<file path="config.mk">
export PLATFORM = ihp-sg13g2
export DESIGN_NAME = linebuf_pingpong_ctrl_flat
export DESIGN_NICKNAME = d
export VERILOG_FILES = /design/src/rtl/linebuf_pingpong_ctrl_if.sv /design/src/rtl/linebuf_pingpong_ctrl.sv /design/src/flat_wrapper.sv
export SDC_FILE = /design/constraint.sdc
export NUM_CORES = 1
export LEC_CHECK = 0
export BUFFER_PORTS_ARGS = -buffer_cell sg13g2_buf_2
export CAP_MARGIN = 20
export CORE_MARGIN = 24
export CORE_UTILIZATION = 35
export DETAILED_ROUTE_END_ITERATION = 16
export HOLD_SLACK_MARGIN = 0.1
export SLEW_MARGIN = 20
export SYNTH_ARGS = -nofsm -noshare
export SYNTH_HDL_FRONTEND = slang
export SYNTH_SLANG_ARGS = --single-unit
</file>
<file path="constraint.sdc">
create_clock -name clock -period 2.42 [get_ports clock]
set_input_delay 0.242 -clock clock [delete_from_list [all_inputs] [get_ports clock]]
set_output_delay 0.242 -clock clock [all_outputs]
set_load 0.005 [all_outputs]
</file>
<file path="src/rtl/linebuf_pingpong_ctrl_if.sv">
// Sink/source handshakes and FIFO strobes of the deinterlacer line-buffer scheduler.
// No latency of its own; the slave modport is the controller's view, master is the environment's.
// stall_cnt is present only when STALL_CNT_EN is defined.
interface linebuf_pingpong_ctrl_if #(
  parameter int LINES_PER_FIELD = 288
);
  localparam int LN_W = (LINES_PER_FIELD > 1) ? $clog2(LINES_PER_FIELD) : 1;

  logic            wr_pix;
  logic            wr_sop;
  logic            wr_ready;
  logic            wr_req0;
  logic            wr_req1;
  logic            rd_req0;
  logic            rd_req1;
  logic            empty_en0;
  logic            empty_en1;
  logic            rd_ready;
  logic            rd_avail;
  logic            q_valid;
  logic            q_sel;
  logic            q_sol;
  logic            q_eol;
  logic            q_sof;
  logic            q_eof;
  logic [LN_W-1:0] line_idx;
`ifdef STALL_CNT_EN
  logic [15:0]     stall_cnt;
`endif

  modport slave (
    input  wr_pix, wr_sop, rd_ready,
    output wr_ready, wr_req0, wr_req1, rd_req0, rd_req1, empty_en0, empty_en1,
    output rd_avail, q_valid, q_sel, q_sol, q_eol, q_sof, q_eof, line_idx
`ifdef STALL_CNT_EN
    , output stall_cnt
`endif
  );

  modport master (
    output wr_pix, wr_sop, rd_ready,
    input  wr_ready, wr_req0, wr_req1, rd_req0, rd_req1, empty_en0, empty_en1,
    input  rd_avail, q_valid, q_sel, q_sol, q_eol, q_sof, q_eof, line_idx
`ifdef STALL_CNT_EN
    , input stall_cnt
`endif
  );
endinterface

</file>
<file path="src/rtl/linebuf_pingpong_ctrl.sv">
// Ping-pong scheduler for two line FIFOs: steers sink pixels, grants source reads, emits line/field markers.
// Strobes are combinational in the handshake cycle; q_* markers are registered (1 cycle, FIFO read latency).
// wr_ready drops while the write buffer holds an undrained line or on an abort; optional STALL_CNT_EN adds stall_cnt.
module linebuf_pingpong_ctrl #(
  parameter int LINE_LEN        = 720,
  parameter int LINES_PER_FIELD = 288
) (
  input  logic                   clock,
  input  logic                   reset,
  linebuf_pingpong_ctrl_if.slave bus
);
  localparam int CNT_W = (LINE_LEN > 1) ? $clog2(LINE_LEN) : 1;
  localparam int LN_W  = (LINES_PER_FIELD > 1) ? $clog2(LINES_PER_FIELD) : 1;
  localparam logic [CNT_W-1:0] PIX_LAST = CNT_W'(LINE_LEN - 1);
  localparam logic [LN_W-1:0]  LN_LAST  = LN_W'(LINES_PER_FIELD - 1);

  typedef enum logic [1:0] {
    EMPTY    = 2'd0,
    FILLING  = 2'd1,
    READY    = 2'd2,
    DRAINING = 2'd3
  } buf_state_t;

  buf_state_t      st_q   [2];
  buf_state_t      st_nxt [2];
  logic            wsel;
  logic            rsel;
  logic [CNT_W-1:0] wcnt;
  logic [CNT_W-1:0] rcnt;
  logic [1:0]      sof_flag;
  logic [LN_W-1:0] line_idx;

  logic            w_last;
  logic            r_last;
  logic            abort;
  logic            wr_ready;
  logic            accept;
  logic            rd_avail;
  logic            take;

  // Per-buffer occupancy state register
  always_ff @(posedge clock or negedge reset) begin
    if (!reset) begin
      st_q[0] <= EMPTY;
      st_q[1] <= EMPTY;
    end else begin
      st_q[0] <= st_nxt[0];
      st_q[1] <= st_nxt[1];
    end
  end

  // Next occupancy state: write and read never touch the same buffer in one cycle
  always_comb begin
    for (int b = 0; b < 2; b++) begin
      st_nxt[b] = st_q[b];
      if (wsel == 1'(b)) begin
        if (abort) begin
          st_nxt[b] = EMPTY;
        end else if (accept) begin
          st_nxt[b] = w_last ? READY : FILLING;
        end
      end
      if (take && (rsel == 1'(b))) begin
        st_nxt[b] = r_last ? EMPTY : DRAINING;
      end
    end
  end

  // Handshake decode from registered state; everything held low while reset is asserted
  always_comb begin
    w_last   = (wcnt == PIX_LAST);
    r_last   = (rcnt == PIX_LAST);
    abort    = reset & bus.wr_pix & bus.wr_sop & (wcnt != '0);
    wr_ready = reset & ~abort & ((st_q[wsel] == EMPTY) || (st_q[wsel] == FILLING));
    accept   = bus.wr_pix & wr_ready;
    rd_avail = reset & ((st_q[rsel] == READY) || (st_q[rsel] == DRAINING));
    take     = rd_avail & bus.rd_ready;
  end

  assign bus.wr_ready  = wr_ready;
  assign bus.wr_req0   = accept & ~wsel;
  assign bus.wr_req1   = accept & wsel;
  assign bus.empty_en0 = abort & ~wsel;
  assign bus.empty_en1 = abort & wsel;
  assign bus.rd_avail  = rd_avail;
  assign bus.rd_req0   = take & ~rsel;
  assign bus.rd_req1   = take & rsel;
  assign bus.line_idx  = line_idx;

  // Sink pixel counter, write buffer select and field-start flag latched on a line's first pixel
  always_ff @(posedge clock or negedge reset) begin
    if (!reset) begin
      wsel     <= 1'b0;
      wcnt     <= '0;
      sof_flag <= '0;
    end else if (abort) begin
      wcnt <= '0;
    end else if (accept) begin
      if (st_q[wsel] == EMPTY) begin
        sof_flag[wsel] <= bus.wr_sop;
      end
      if (w_last) begin
        wcnt <= '0;
        wsel <= ~wsel;
      end else begin
        wcnt <= wcnt + CNT_W'(1);
      end
    end
  end

  // Source pixel counter and read buffer select
  always_ff @(posedge clock or negedge reset) begin
    if (!reset) begin
      rsel <= 1'b0;
      rcnt <= '0;
    end else if (take) begin
      if (r_last) begin
        rcnt <= '0;
        rsel <= ~rsel;
      end else begin
        rcnt <= rcnt + CNT_W'(1);
      end
    end
  end

  // Registered markers aligned with FIFO q, plus the field line index
  always_ff @(posedge clock or negedge reset) begin
    if (!reset) begin
      bus.q_valid <= 1'b0;
      bus.q_sel   <= 1'b0;
      bus.q_sol   <= 1'b0;
      bus.q_eol   <= 1'b0;
      bus.q_sof   <= 1'b0;
      bus.q_eof   <= 1'b0;
      line_idx    <= '0;
    end else begin
      bus.q_valid <= take;
      bus.q_sel   <= take & rsel;
      bus.q_sol   <= take & (rcnt == '0);
      bus.q_eol   <= take & r_last;
      bus.q_sof   <= take & (rcnt == '0) & sof_flag[rsel];
      bus.q_eof   <= take & r_last & (line_idx == LN_LAST);
      if (take && (rcnt == '0) && sof_flag[rsel]) begin
        line_idx <= '0;
      end else if (take && r_last) begin
        line_idx <= (line_idx == LN_LAST) ? '0 : line_idx + LN_W'(1);
      end
    end
  end

`ifdef STALL_CNT_EN
  logic [15:0] stall_cnt;

  // Saturating count of cycles the sink presented a pixel that was refused
  always_ff @(posedge clock or negedge reset) begin
    if (!reset) begin
      stall_cnt <= '0;
    end else if (bus.wr_pix && !wr_ready && (stall_cnt != 16'hFFFF)) begin
      stall_cnt <= stall_cnt + 16'd1;
    end
  end

  assign bus.stall_cnt = stall_cnt;
`endif
endmodule

</file>
<file path="src/flat_wrapper.sv">
// flat-port wrapper written by rule: the top's interface ports become plain ports
module linebuf_pingpong_ctrl_flat 
#(
  parameter int LINE_LEN        = 720,
  parameter int LINES_PER_FIELD = 288
)
  (clock, reset, bus_wr_pix, bus_wr_sop, bus_rd_ready, bus_wr_ready, bus_wr_req0, bus_wr_req1, bus_rd_req0, bus_rd_req1, bus_empty_en0, bus_empty_en1, bus_rd_avail, bus_q_valid, bus_q_sel, bus_q_sol, bus_q_eol, bus_q_sof, bus_q_eof, bus_line_idx);
  linebuf_pingpong_ctrl_if #(.LINES_PER_FIELD(LINES_PER_FIELD)) bus_i ();
  input  logic clock;
  input  logic reset;
  input wire logic [$bits(bus_i.wr_pix)-1:0] bus_wr_pix;
  input wire logic [$bits(bus_i.wr_sop)-1:0] bus_wr_sop;
  input wire logic [$bits(bus_i.rd_ready)-1:0] bus_rd_ready;
  output wire logic [$bits(bus_i.wr_ready)-1:0] bus_wr_ready;
  output wire logic [$bits(bus_i.wr_req0)-1:0] bus_wr_req0;
  output wire logic [$bits(bus_i.wr_req1)-1:0] bus_wr_req1;
  output wire logic [$bits(bus_i.rd_req0)-1:0] bus_rd_req0;
  output wire logic [$bits(bus_i.rd_req1)-1:0] bus_rd_req1;
  output wire logic [$bits(bus_i.empty_en0)-1:0] bus_empty_en0;
  output wire logic [$bits(bus_i.empty_en1)-1:0] bus_empty_en1;
  output wire logic [$bits(bus_i.rd_avail)-1:0] bus_rd_avail;
  output wire logic [$bits(bus_i.q_valid)-1:0] bus_q_valid;
  output wire logic [$bits(bus_i.q_sel)-1:0] bus_q_sel;
  output wire logic [$bits(bus_i.q_sol)-1:0] bus_q_sol;
  output wire logic [$bits(bus_i.q_eol)-1:0] bus_q_eol;
  output wire logic [$bits(bus_i.q_sof)-1:0] bus_q_sof;
  output wire logic [$bits(bus_i.q_eof)-1:0] bus_q_eof;
  output wire logic [$bits(bus_i.line_idx)-1:0] bus_line_idx;
  assign bus_i.wr_pix = bus_wr_pix;
  assign bus_i.wr_sop = bus_wr_sop;
  assign bus_i.rd_ready = bus_rd_ready;
  assign bus_wr_ready = bus_i.wr_ready;
  assign bus_wr_req0 = bus_i.wr_req0;
  assign bus_wr_req1 = bus_i.wr_req1;
  assign bus_rd_req0 = bus_i.rd_req0;
  assign bus_rd_req1 = bus_i.rd_req1;
  assign bus_empty_en0 = bus_i.empty_en0;
  assign bus_empty_en1 = bus_i.empty_en1;
  assign bus_rd_avail = bus_i.rd_avail;
  assign bus_q_valid = bus_i.q_valid;
  assign bus_q_sel = bus_i.q_sel;
  assign bus_q_sol = bus_i.q_sol;
  assign bus_q_eol = bus_i.q_eol;
  assign bus_q_sof = bus_i.q_sof;
  assign bus_q_eof = bus_i.q_eof;
  assign bus_line_idx = bus_i.line_idx;
  linebuf_pingpong_ctrl #(.LINE_LEN(LINE_LEN), .LINES_PER_FIELD(LINES_PER_FIELD)) u_core (.clock(clock), .reset(reset), .bus(bus_i));
endmodule
</file>
# == After elaboration in Yosys (flattened, before gate mapping) ==
# Cells that the tools add are included.
# totals
regBits,43
out_inout_bits,23
word_cells,99
# classes
n_reduce_logical,21
muxes,26
n_addsub,3
magnitude_cmp,5
bitwise,23
eq_ne,7
# op_table
operator,n
10-bit 2-to-1 mux,4
2-bit 2-to-1 mux,14
9-bit 2-to-1 mux,3
"10-bit by 1-bit adder with 10-bit output, second input constant",2
"10-bit == test, second input constant",2
1-bit bitwise AND,18
10-bit zero test,1
10-bit nonzero test,1
"9-bit by 1-bit adder with 9-bit output, second input constant",1
"9-bit == test, second input constant",1
1-bit logical AND,6
2-bit AND reduction,3
3-bit AND reduction,2
2-bit nonzero test,3
3-bit nonzero test,2
"2-bit == test, second input constant",2
"2-bit greater-or-equal comparator, second input constant",2
"1-bit by 2-bit < comparator with 1-bit output, second input constant",2
1-bit inverter with 2-bit output,2
1-bit 2-to-1 mux,3
1-bit inverter,3
2-bit bitwise mux,1
"2-bit by 1-bit == test with 1-bit output, second input constant",1
2-bit zero test,1
4 further kinds,5

# == Logic depth before layout (Yosys ltp) ==
# Gate-level depths: netlist of the first run.
# logic_depth
word_depth,12
mapped_depth,7

# == Worst setup path before layout of the first run ==
# No wires, ideal clock.
# synth_timing
path_kind,register -> output
startpoint,register u_core.wcnt[0]
endpoint,output port bus_wr_ready
path_stages_with_launch,7
t_arrival_ns,0.881
path_slack_ns,1.297
path_cell_list,dfrbpq_1 > nor4_1 > nand3_1 > and4_1 > buf_4 > buf_2 > nor3_1
# synth_between
elab_chain_cells,5
# synth_rtl
item,line_no,rtl
start: declaration,linebuf_pingpong_ctrl.sv:28,logic [CNT_W-1:0] wcnt;
start signal: assignment,linebuf_pingpong_ctrl.sv:106,wcnt <= wcnt + CNT_W'(1);
10-bit nonzero test,linebuf_pingpong_ctrl.sv:73,abort = reset & bus.wr_pix & bus.wr_sop & (wcnt != '0);
1-bit bitwise AND,linebuf_pingpong_ctrl.sv:73,
1-bit inverter (no line),--,
1-bit bitwise AND (2 in a row),linebuf_pingpong_ctrl.sv:74,wr_ready = reset & ~abort & ((st_q[wsel] == EMPTY) || (st_q[wsel] == FILLING));
end: declaration,flat_wrapper.sv:14,output wire logic [$bits(bus_i.wr_ready)-1:0] bus_wr_ready;
# No other way between the ends.

# == Worst setup path in the final report of the first run ==
# Same ends and word-level chain as after synthesis.

==> results of run 1 <==
-- per-layer routing --
layer	track usage [%]	up-vias	wire, microns
Metal1	-	940	-
Metal2	10.12	802	3786
Metal3	7.220	15	3336
Metal4	0.1137	0	120
Metal5	0	-	0
-- where the power goes --
group | internal (W) | switching, W
registers | 0.00108 | 0.0000730
clock network | 0.000143 | 0.000158
logic | 0.0000825 | 0.0000884
-- metrics by stage --
stage,setup slack (ns),std cells,hold slack [ns]
global placement,1.081,264,0.2856
global route,0.6987,278,0.2164
finish,0.8396,278,0.2281
detailed placement,1.063,264,0.2998
CTS,0.8294,278,0.2184
floorplan,1.297,234,0.2698
-- sequential cells by signal, summed over array words and instances (netlist names), 2 cells and up --
name and cells:
u_core.bus.line_idx 9, u_core.st_q 4, u_core.wcnt 10, u_core.rcnt 10
u_core.sof_flag 2
-- kinds of logic after synthesis --
family                    count (synthesis)  synth area share (%)
xor gates and xnor gates                 21                 7.551
buffers and inverters                    23                 4.360
AOI/OAI and AO/OA                        25                 6.110
muxes                                     6                 2.697
and+or+nand+nor                         116                 27.10
DFF                                      43                 52.18
-- worst reg2reg max path: cells and delay by family, from the launching register on --
family / cells / stage delay, ns
AOI/OAI and AO/OA: 1 / 0.17
and+or+nand+nor: 4 / 0.79
DFF: 1 / 0.26
-- cell type report --
| type | instances | area, sq um | share of cell area, % |
|---|---|---|---|
| Sequential cell | 43 | 2107 | 47.54 |
| Timing Repair Buffer | 41 | 346.6 | 7.821 |
| Inverter | 12 | 65.32 | 1.474 |
| Multi-Input combinational cell | 168 | 1755 | 39.60 |
| Clock inverter | 5 | 27.22 | 0.6143 |
| Clock buffer | 9 | 130.6 | 2.948 |
-- cell usage in the layout (no fill, tap or decap), types with 9 or more instances in the layout --
cell      netlist  final
buf_2           5     27
nand3_1        21     21
nor2_1         23     23
xnor2_1        12     12
dfrbpq_1       43     43
nand4_1         9      9
nor3_1         16     16
nand2_1        14     14
a21oi_1        12     12
inv_1          12     17
xor2_1          9      9
buf_1           3     14
buf_4           3      9
-- path summary, 6_finish.rpt --
path | start | endpoint | slack [ns]
setup / recovery | u_core.wcnt[0]$_DFFE_PN0P_ | bus_wr_ready | 0.84
max in group asynchronous | reset | u_core.rsel$_DFFE_PN0P_ | 1.38
setup reg to reg | u_core.wcnt[0]$_DFFE_PN0P_ | u_core.st_q[3]$_DFFE_PN0P_ | 1.05
hold / removal | reset | u_core.wcnt[4]$_DFFE_PN0P_ | 0.23
hold reg to reg | u_core.rcnt[3]$_DFFE_PN0P_ | u_core.rcnt[3]$_DFFE_PN0P_ | 0.31
min in group clock | bus_wr_sop | u_core.sof_flag[0]$_DFFE_PN0P_ | 0.24
==> flow_summary.yaml, run 1 <==
critical_path:
  critical_path.max_fanout: 7
  critPathArrivalTime_ns: 1.34
  reg2regPathDepth: 5
  crit_type: "register to primary output"
  cp_num_buf_inv: 2
  slowest_delay_ns: 0.24
  cp.depth: 6
  crit_required_ns: 2.18
  cpLargestDelayFamily: "simple AND/OR/NAND/NOR gates"
  cp_slowest_cell: "dfrbpq_1"
  endpoint_kind: "primary output"
  crit_chain: "nor4_1 -> nand3_1 -> and4_1 -> buf_1 -> nor3_1 -> buf_2"
  start_kind: "register"
sta:
  finalSetupTns_ns: 0
  fmax_mhz: 632.8
  drv_fanout: 0
  drv_slew: 0
  tightest_slew_ns: 0.4964
  hold_violations: 0
  fin_skew_ns: 0.004488
  fin_crit_sh_pct: 65.31
  rsz0062_at_grt: "no"
  max_slew_margin_pct: 80.20
  setup_viol: 0
  period_minus_slack_ns: 1.580
synthesis:
  synth_area_leader_cell: "dfrbpq_1"
  ys.flop_type: "dfrbpq_1"
  synth-seq-cells: 43
  synth_nets: 239
  ys_top_cells_by_count: "43 x dfrbpq_1, 23 x nor2_1, 21 x nand3_1, 16 x nor3_1, 14 x nand2_1"
  synth_area_leaders: "dfrbpq_1 52%, nand3_1 4.7%, xnor2_1 4.3%"
  synth_top_area_share_pct: 52.18
  synth-seq-area-share_pct: 52.18
  syn_area_per_cell_sq_um: 17.25
  yosys_warnings: 1
  yosysMostFrequentCell: "dfrbpq_1"
  syn_area_sq_um: 4037
  syn_inst: 234
  yosys.cell_types.count: 31
die:
  fp.dieW_microns: 155.4
  initial_core_util_pct: 36.95
  rows: 27
  num_io_pins: 28
  die_area_sq_um: 24150
  num_tap_cells: 0
  core_area_sq_um: 10920
  die_y_microns: 155.4
global_route:
  antenna_found_initial: 0
  grt_pass1_vias: 1885
  globalRouteTotalUtil_pct: 4.284
  grt_max_degree: 9
  grt-ovfl-total: 0
  grt_first_pass_wirelength_microns: 11700
pwr:
  powerDensity_nw_per_um2: 366.2
  finalPower_w: 0.001622
  vdd_drop_max_mv: 3.631
  p_leak_nw: 420.6
drt:
  drt_pass1_iterations: 4
  drtAntennaViolNets: 0
  viasPerCell: 6.320
  drtIter0Drc: 66
  drt-total-wl_microns: 7244
  vias: 1757
  wl_per_cell_microns: 26.06
  drc_errors: 0
clock_tree:
  clock_latency_ns: 0.22
  path_clk_slew_ns: 0.05
  cts_tree: "done"
  clockBufferDepth: 2
  cts.htree.levels: 3
  numCtsBuffers: 9
  root_buffer: "buf_4"
  postCtsSetupBuffers: 0
  cts_sinks: 43
  cts_resized: 0
  holdBufCountCts: 0
outcome:
  status: "finished clean"
final_layout:
  final_area_sq_um: 4431
  diodes: 0
  final_util_pct: 40.56
  drive_gt1_share_pct: 14.75
  area_growth_pct: 9.753
  fillers: 690
  final_nets: 280
min_path:
  hp-class: "primary input to asynchronous set/reset pin"
place:
  place_area_sq_um: 4273
  place.detailed.hpwl_microns: 5583
  port_buffers: 27
  gp_congestion: 0.4847
job:
  drv_cap: 0
Power figures use the tool's default switching activity.
==> run 2, diff against run 1 <==
==> constraint.sdc (replaced) <==
create_clock -name clock -period 1.4 [get_ports clock]
set_input_delay 0.14 -clock clock [delete_from_list [all_inputs] [get_ports clock]]
set_output_delay 0.14 -clock clock [all_outputs]
set_load 0.005 [all_outputs]
==> flow_summary.yaml, run 2 (synthesis gave the netlist of run 1 again) <==
critical_path:
  cp_slowest_cell: "dfrbpq_2"
  r2r-start: "u_core.wcnt[6]$_DFFE_PN0P_"
  slowest_delay_ns: 0.21
  cpLargestDelayFamily: "simple AND/OR/NAND/NOR gates"
  regToRegSetupSlack_ns: 0.10
  critPathArrivalTime_ns: 1.20
  crit_type: "register to primary output"
  endpoint_kind: "primary output"
  r2r_end: "u_core.wsel$_DFFE_PN0P_"
  start_kind: "register"
  crit_start: "u_core.wcnt[6]$_DFFE_PN0P_"
  reg2regPathDepth: 7
  cpMostUsedCell: "buf_2"
  crit_required_ns: 1.26
  cp_num_buf_inv: 2
  crit_chain: "nor4_1 -> nand3_1 -> and4_2 -> buf_2 -> nor3_1 -> buf_2"
  critical_path.max_fanout: 6
drt:
  viasPerCell: 6.383
  drt-total-wl_microns: 7064
  routedLengthmetal2_microns: 3828
  wl_per_cell_microns: 24.61
  wl_metal3_microns: 3081
  drt_pass1_iterations: 4
  drtIter0Drc: 107
  drtAntennaViolNets: 0
  drc_errors: 0
  vias: 1832
  route.metal4.wl_microns: 154
final_layout:
  final_nets: 289
  diodes: 0
  final_util_pct: 41.32
  reg_top3: "u_core.rcnt: 10 flops, u_core.wcnt: 10 flops, u_core.bus.line_idx: 9 flops"
  area_growth_pct: 11.82
  fillers: 688
  instances_no_fill: 287
  drive_gt1_share_pct: 16.72
  mostFrequentLayoutCells: "40 x dfrbpq_1, 29 x buf_2, 23 x nor2_1"
  layout.cells.most_common: "dfrbpq_1"
die:
  core_area_sq_um: 10920
  rows: 27
  die_y_microns: 155.4
  die_area_sq_um: 24150
  initial_core_util_pct: 36.95
  num_tap_cells: 0
  fp.dieW_microns: 155.4
  num_io_pins: 28
place:
  dp_cells: 270
  pre_cts_ws_ns: 0.1242
  gp_congestion: 0.4673
  place.detailed.hpwl_microns: 5299
  port_buffers: 27
pwr:
  p_switching_w: 0.0005603
  power_switching_share_pct: 19.83
  internal-power_w: 0.002265
  p_leak_nw: 417.4
  p_seq_share_pct: 70.4
  powerDensity_nw_per_um2: 626.0
  vdd_drop_max_mv: 4.592
  pwr-share-clk_pct: 18.6
  pwr-share-comb_pct: 11.1
clock_tree:
  numCtsBuffers: 9
  path_clk_slew_ns: 0.04
  clock_latency_ns: 0.23
  root_buffer: "buf_4"
  clockBufferDepth: 2
  cts.htree.levels: 3
  holdBufCountCts: 0
  cts_sinks: 43
  cts_tree: "done"
sta:
  finalSetupTns_ns: 0
  fmax_mhz: 748.6
  period_minus_slack_ns: 1.336
  fin_crit_sh_pct: 95.41
  hold_violations: 0
  drv_slew: 0
  fin_skew_ns: 0.004554
  tightest_slew_ns: 0.2709
  drv_fanout: 0
  finalWorstSetupSlack_ns: 0.06424
  holdWs_ns: 0.1284
  setup_viol: 0
  max_slew_margin_pct: 89.20
outcome:
  status: "finished clean"
min_path:
  hp-class: "primary input to asynchronous set/reset pin"
global_route:
  grt_max_degree: 9
  grt_pass1_vias: 1873
  antenna_found_initial: 0
  globalRouteTotalUtil_pct: 4.205
  grt-ovfl-total: 0
  grt_first_pass_wirelength_microns: 11490
job:
  drv_cap: 0
[run 2: changes by cell type in the layout (fill, tap and decap cells not counted), sizes merged]
cell	previous run	this run
buf	50	59
[run 2: worst register-to-register path: stages, from the launching register on]
cell and delay, ns:
dfrbpq_2 0.21, nor4_1 0.15, nand3_1 0.16, and4_2 0.14
buf_1 0.14, buf_1 0.18, nor2_1 0.10, xor2_1 0.11
[run 2: worst max path at each step]
| stage | cells past startpoint | to |
|---|---|---|
| after floorplan | 6 | u_core.sof_flag[0]$_DFFE_PN0P_ |
| after global placement | 6 | u_core.wsel$_DFFE_PN0P_ |
| after global routing | 6 | bus_wr_req1 |
| after detailed placement | 6 | u_core.wsel$_DFFE_PN0P_ |
| final | 6 | bus_wr_req1 |
| after CTS | 6 | bus_wr_req0 |
[run 2: layer usage]
layer	up-vias	global-route usage (%)	part of all wire [%]
Metal1	957	-	-
Metal2	834	10.70	54
Metal3	41	6.445	44
Metal4	0	0.1705	2.2
Metal5	-	0	0
[run 2: through the flow]
stage          area (sq um)  power [W]
2_1_floorplan          4037   0.002195
6_report               4514   0.002826
3_3_place_gp           4318   0.002301
5_1_grt                4514   0.002948
4_1_cts                4492   0.002829
3_5_place_dp           4318   0.002306
[run 2: final cells by class]
class / count / area [sq um] / area share (%)
Clock buffer: 9 / 130.6 / 2.894
Clock inverter: 5 / 27.22 / 0.6029
Inverter: 12 / 65.32 / 1.447
Multi-Input combinational cell: 168 / 1764 / 39.07
Sequential cell: 43 / 2112 / 46.78
Timing Repair Buffer: 50 / 415.5 / 9.204
[run 2: power groups by stage]
stage / registers, W / clock network, W / logic (W)
finish: 0.00199 / 0.000524 / 0.000313
global route: 0.00200 / 0.000590 / 0.000353
CTS: 0.00198 / 0.000539 / 0.000305
detailed placement: 0.00201 / 0 / 0.000300
global placement: 0.00200 / 0 / 0.000299
floorplan: 0.00197 / 0 / 0.000220
[run 2: repair_timing]
item	in CTS	in global routing
setup endpoints to repair	4	4
setup buffers	2	1
pin swaps	2	2
endpoints found under the hold margin	0	0
gates resized for setup	1	5
==> run 3, diff against run 2 <==
--- a/config.mk
+++ b/config.mk
@@ -8,9 +8,10 @@
 export BUFFER_PORTS_ARGS = -buffer_cell sg13g2_buf_2
 export CAP_MARGIN = 20
 export CORE_MARGIN = 24
-export CORE_UTILIZATION = 35
+export CORE_UTILIZATION = 45
 export DETAILED_ROUTE_END_ITERATION = 16
 export HOLD_SLACK_MARGIN = 0.1
+export PLACE_DENSITY = 0.68
 export SLEW_MARGIN = 20
 export SYNTH_ARGS = -nofsm -noshare
 export SYNTH_HDL_FRONTEND = slang
==> flow_summary.yaml, run 3 (synthesis gave the netlist of run 1 again) <==
outcome:
  status: "finished clean"
place:
  pre_cts_ws_ns: 0.1555
  gp_congestion: 0.4619
  place.detailed.hpwl_microns: 5388
  port_buffers: 27
min_path:
  whs_path_depth: 2
  hp-class: "primary input to register"
clock_tree:
  cts_tree: "done"
  cts_sinks: 43
  clockBufferDepth: 2
  path_clk_slew_ns: 0.05
  numCtsBuffers: 9
  root_buffer: "buf_4"
  clock_latency_ns: 0.23
  cts.htree.levels: 3
  holdBufCountCts: 0
drt:
  drt-total-wl_microns: 7134
  viasPerCell: 6.427
  wl_metal3_microns: 3293
  drtIter0Drc: 117
  drtAntennaViolNets: 0
  drc_errors: 0
  wl_per_cell_microns: 24.77
  routedLengthmetal2_microns: 3764
  vias: 1851
  route.metal4.wl_microns: 77
  drt_pass1_iterations: 4
  top_layer: "Metal4"
die:
  die_area_sq_um: 20370
  num_tap_cells: 0
  num_io_pins: 28
  core_area_sq_um: 8578
  fp.dieW_microns: 142.7
  initial_core_util_pct: 47.06
  rows: 24
  die_y_microns: 142.7
global_route:
  grt_max_degree: 9
  antenna_found_initial: 0
  grt-ovfl-total: 0
  globalRouteTotalUtil_pct: 5.164
  grt_pass1_vias: 1918
  grt_first_pass_wirelength_microns: 11890
final_layout:
  diodes: 0
  final_util_pct: 52.96
  final_nets: 290
  layout.cells.most_common: "dfrbpq_1"
  mostFrequentLayoutCells: "39 x dfrbpq_1, 29 x buf_2, 23 x nor2_1"
  drive_gt1_share_pct: 18.06
  reg_top3: "u_core.rcnt: 10 flops, u_core.wcnt: 10 flops, u_core.bus.line_idx: 9 flops"
  area_growth_pct: 12.54
pwr:
  vdd_drop_max_mv: 3.953
  internal-power_w: 0.002276
  powerDensity_nw_per_um2: 627.9
  pwr-share-comb_pct: 11.6
  p_leak_nw: 271.1
  pwr-share-clk_pct: 18.4
  p_switching_w: 0.0005769
  power_switching_share_pct: 20.22
  finalPower_w: 0.002853
  p_seq_share_pct: 70.0
sta:
  fmax_mhz: 774.0
  period_minus_slack_ns: 1.292
  finalSetupTns_ns: 0
  finalWorstSetupSlack_ns: 0.1081
  setup_viol: 0
  fin_skew_ns: 0.004903
  hold_violations: 0
  drv_slew: 0
  drv_fanout: 0
  tightest_slew_ns: 0.3246
  max_slew_margin_pct: 87.05
  fin_crit_sh_pct: 92.28
critical_path:
  reg2regPathDepth: 6
  endpoint_kind: "primary output"
  critical_path.max_fanout: 8
  start_kind: "register"
  regToRegSetupSlack_ns: 0.14
  crit_type: "register to primary output"
  critPathArrivalTime_ns: 1.15
  crit_required_ns: 1.26
job:
  drv_cap: 0
run 3: cell count changes in the layout (fill, tap and decap cells not counted):
cell      previous run  this run
or2_2                0         1
buf_1               21        22
nor3_2               2         3
dfrbpq_1            40        39
or2_1                1         0
nor4_2               1         2
nor3_1              15        14
nor4_1               5         4
dfrbpq_2             3         4
run 3: power groups by stage:
stage                     Sequential (W)  Combinational, W  Clock [W]
after floorplan                  0.00197          0.000220          0
after global placement           0.00200          0.000303          0
after detailed placement         0.00201          0.000303          0
after CTS                        0.00199          0.000310   0.000544
after global routing             0.00202          0.000371   0.000588
final                            0.00200          0.000330   0.000525
run 3: repair_timing:
action                                  CTS  global route
setup buffers                             3             1
pin swaps                                 3             2
gates resized for setup                   1             8
endpoints found under the hold margin     0             0
endpoints found under the setup margin    3             8
run 3: layer usage:
metal | up-vias | GRT usage, %
Metal3 | 14 | 8.436
Metal5 | - | 0
Metal1 | 958 | -
Metal2 | 879 | 12.70
Metal4 | 0 | 0
run 3: path summary, 6_finish.rpt:
path,startpoint,to
min in group asynchronous,reset,u_core.bus.q_sof$_DFF_PN0_
max in group asynchronous,reset,u_core.st_q[2]$_DFFE_PN0P_
min,bus_wr_sop,u_core.sof_flag[1]$_DFFE_PN0P_
max reg2reg,u_core.wsel$_DFFE_PN0P_,u_core.wcnt[2]$_DFFE_PN0P_
max,u_core.wsel$_DFFE_PN0P_,bus_wr_req0
min reg2reg,u_core.rcnt[3]$_DFFE_PN0P_,u_core.rcnt[3]$_DFFE_PN0P_
run 3: layout make-up:
class	count	area, sq um
Fill cell	495	4035
Inverter	12	65.32
Timing Repair Buffer	51	422.8
Multi-Input combinational cell	168	1784
Clock buffer	9	130.6
Clock inverter	5	27.22
Sequential cell	43	2114
run 3: metrics by stage:
stage / instances / cell area (sq um) / hold slack, ns
2_1_floorplan: 234 / 4037 / 0.2370
3_3_place_gp: 270 / 4318 / 0.2962
3_5_place_dp: 270 / 4318 / 0.2948
4_1_cts: 287 / 4502 / 0.1173
5_1_grt: 288 / 4543 / 0.1049
6_report: 288 / 4543 / 0.1301
run 3: critical path, cell delays in order, from the launching register on:
cell and delay, ns:
dfrbpq_1 0.26, mux2_1 0.25, or2_2 0.21, nor3_1 0.10, buf_2 0.10
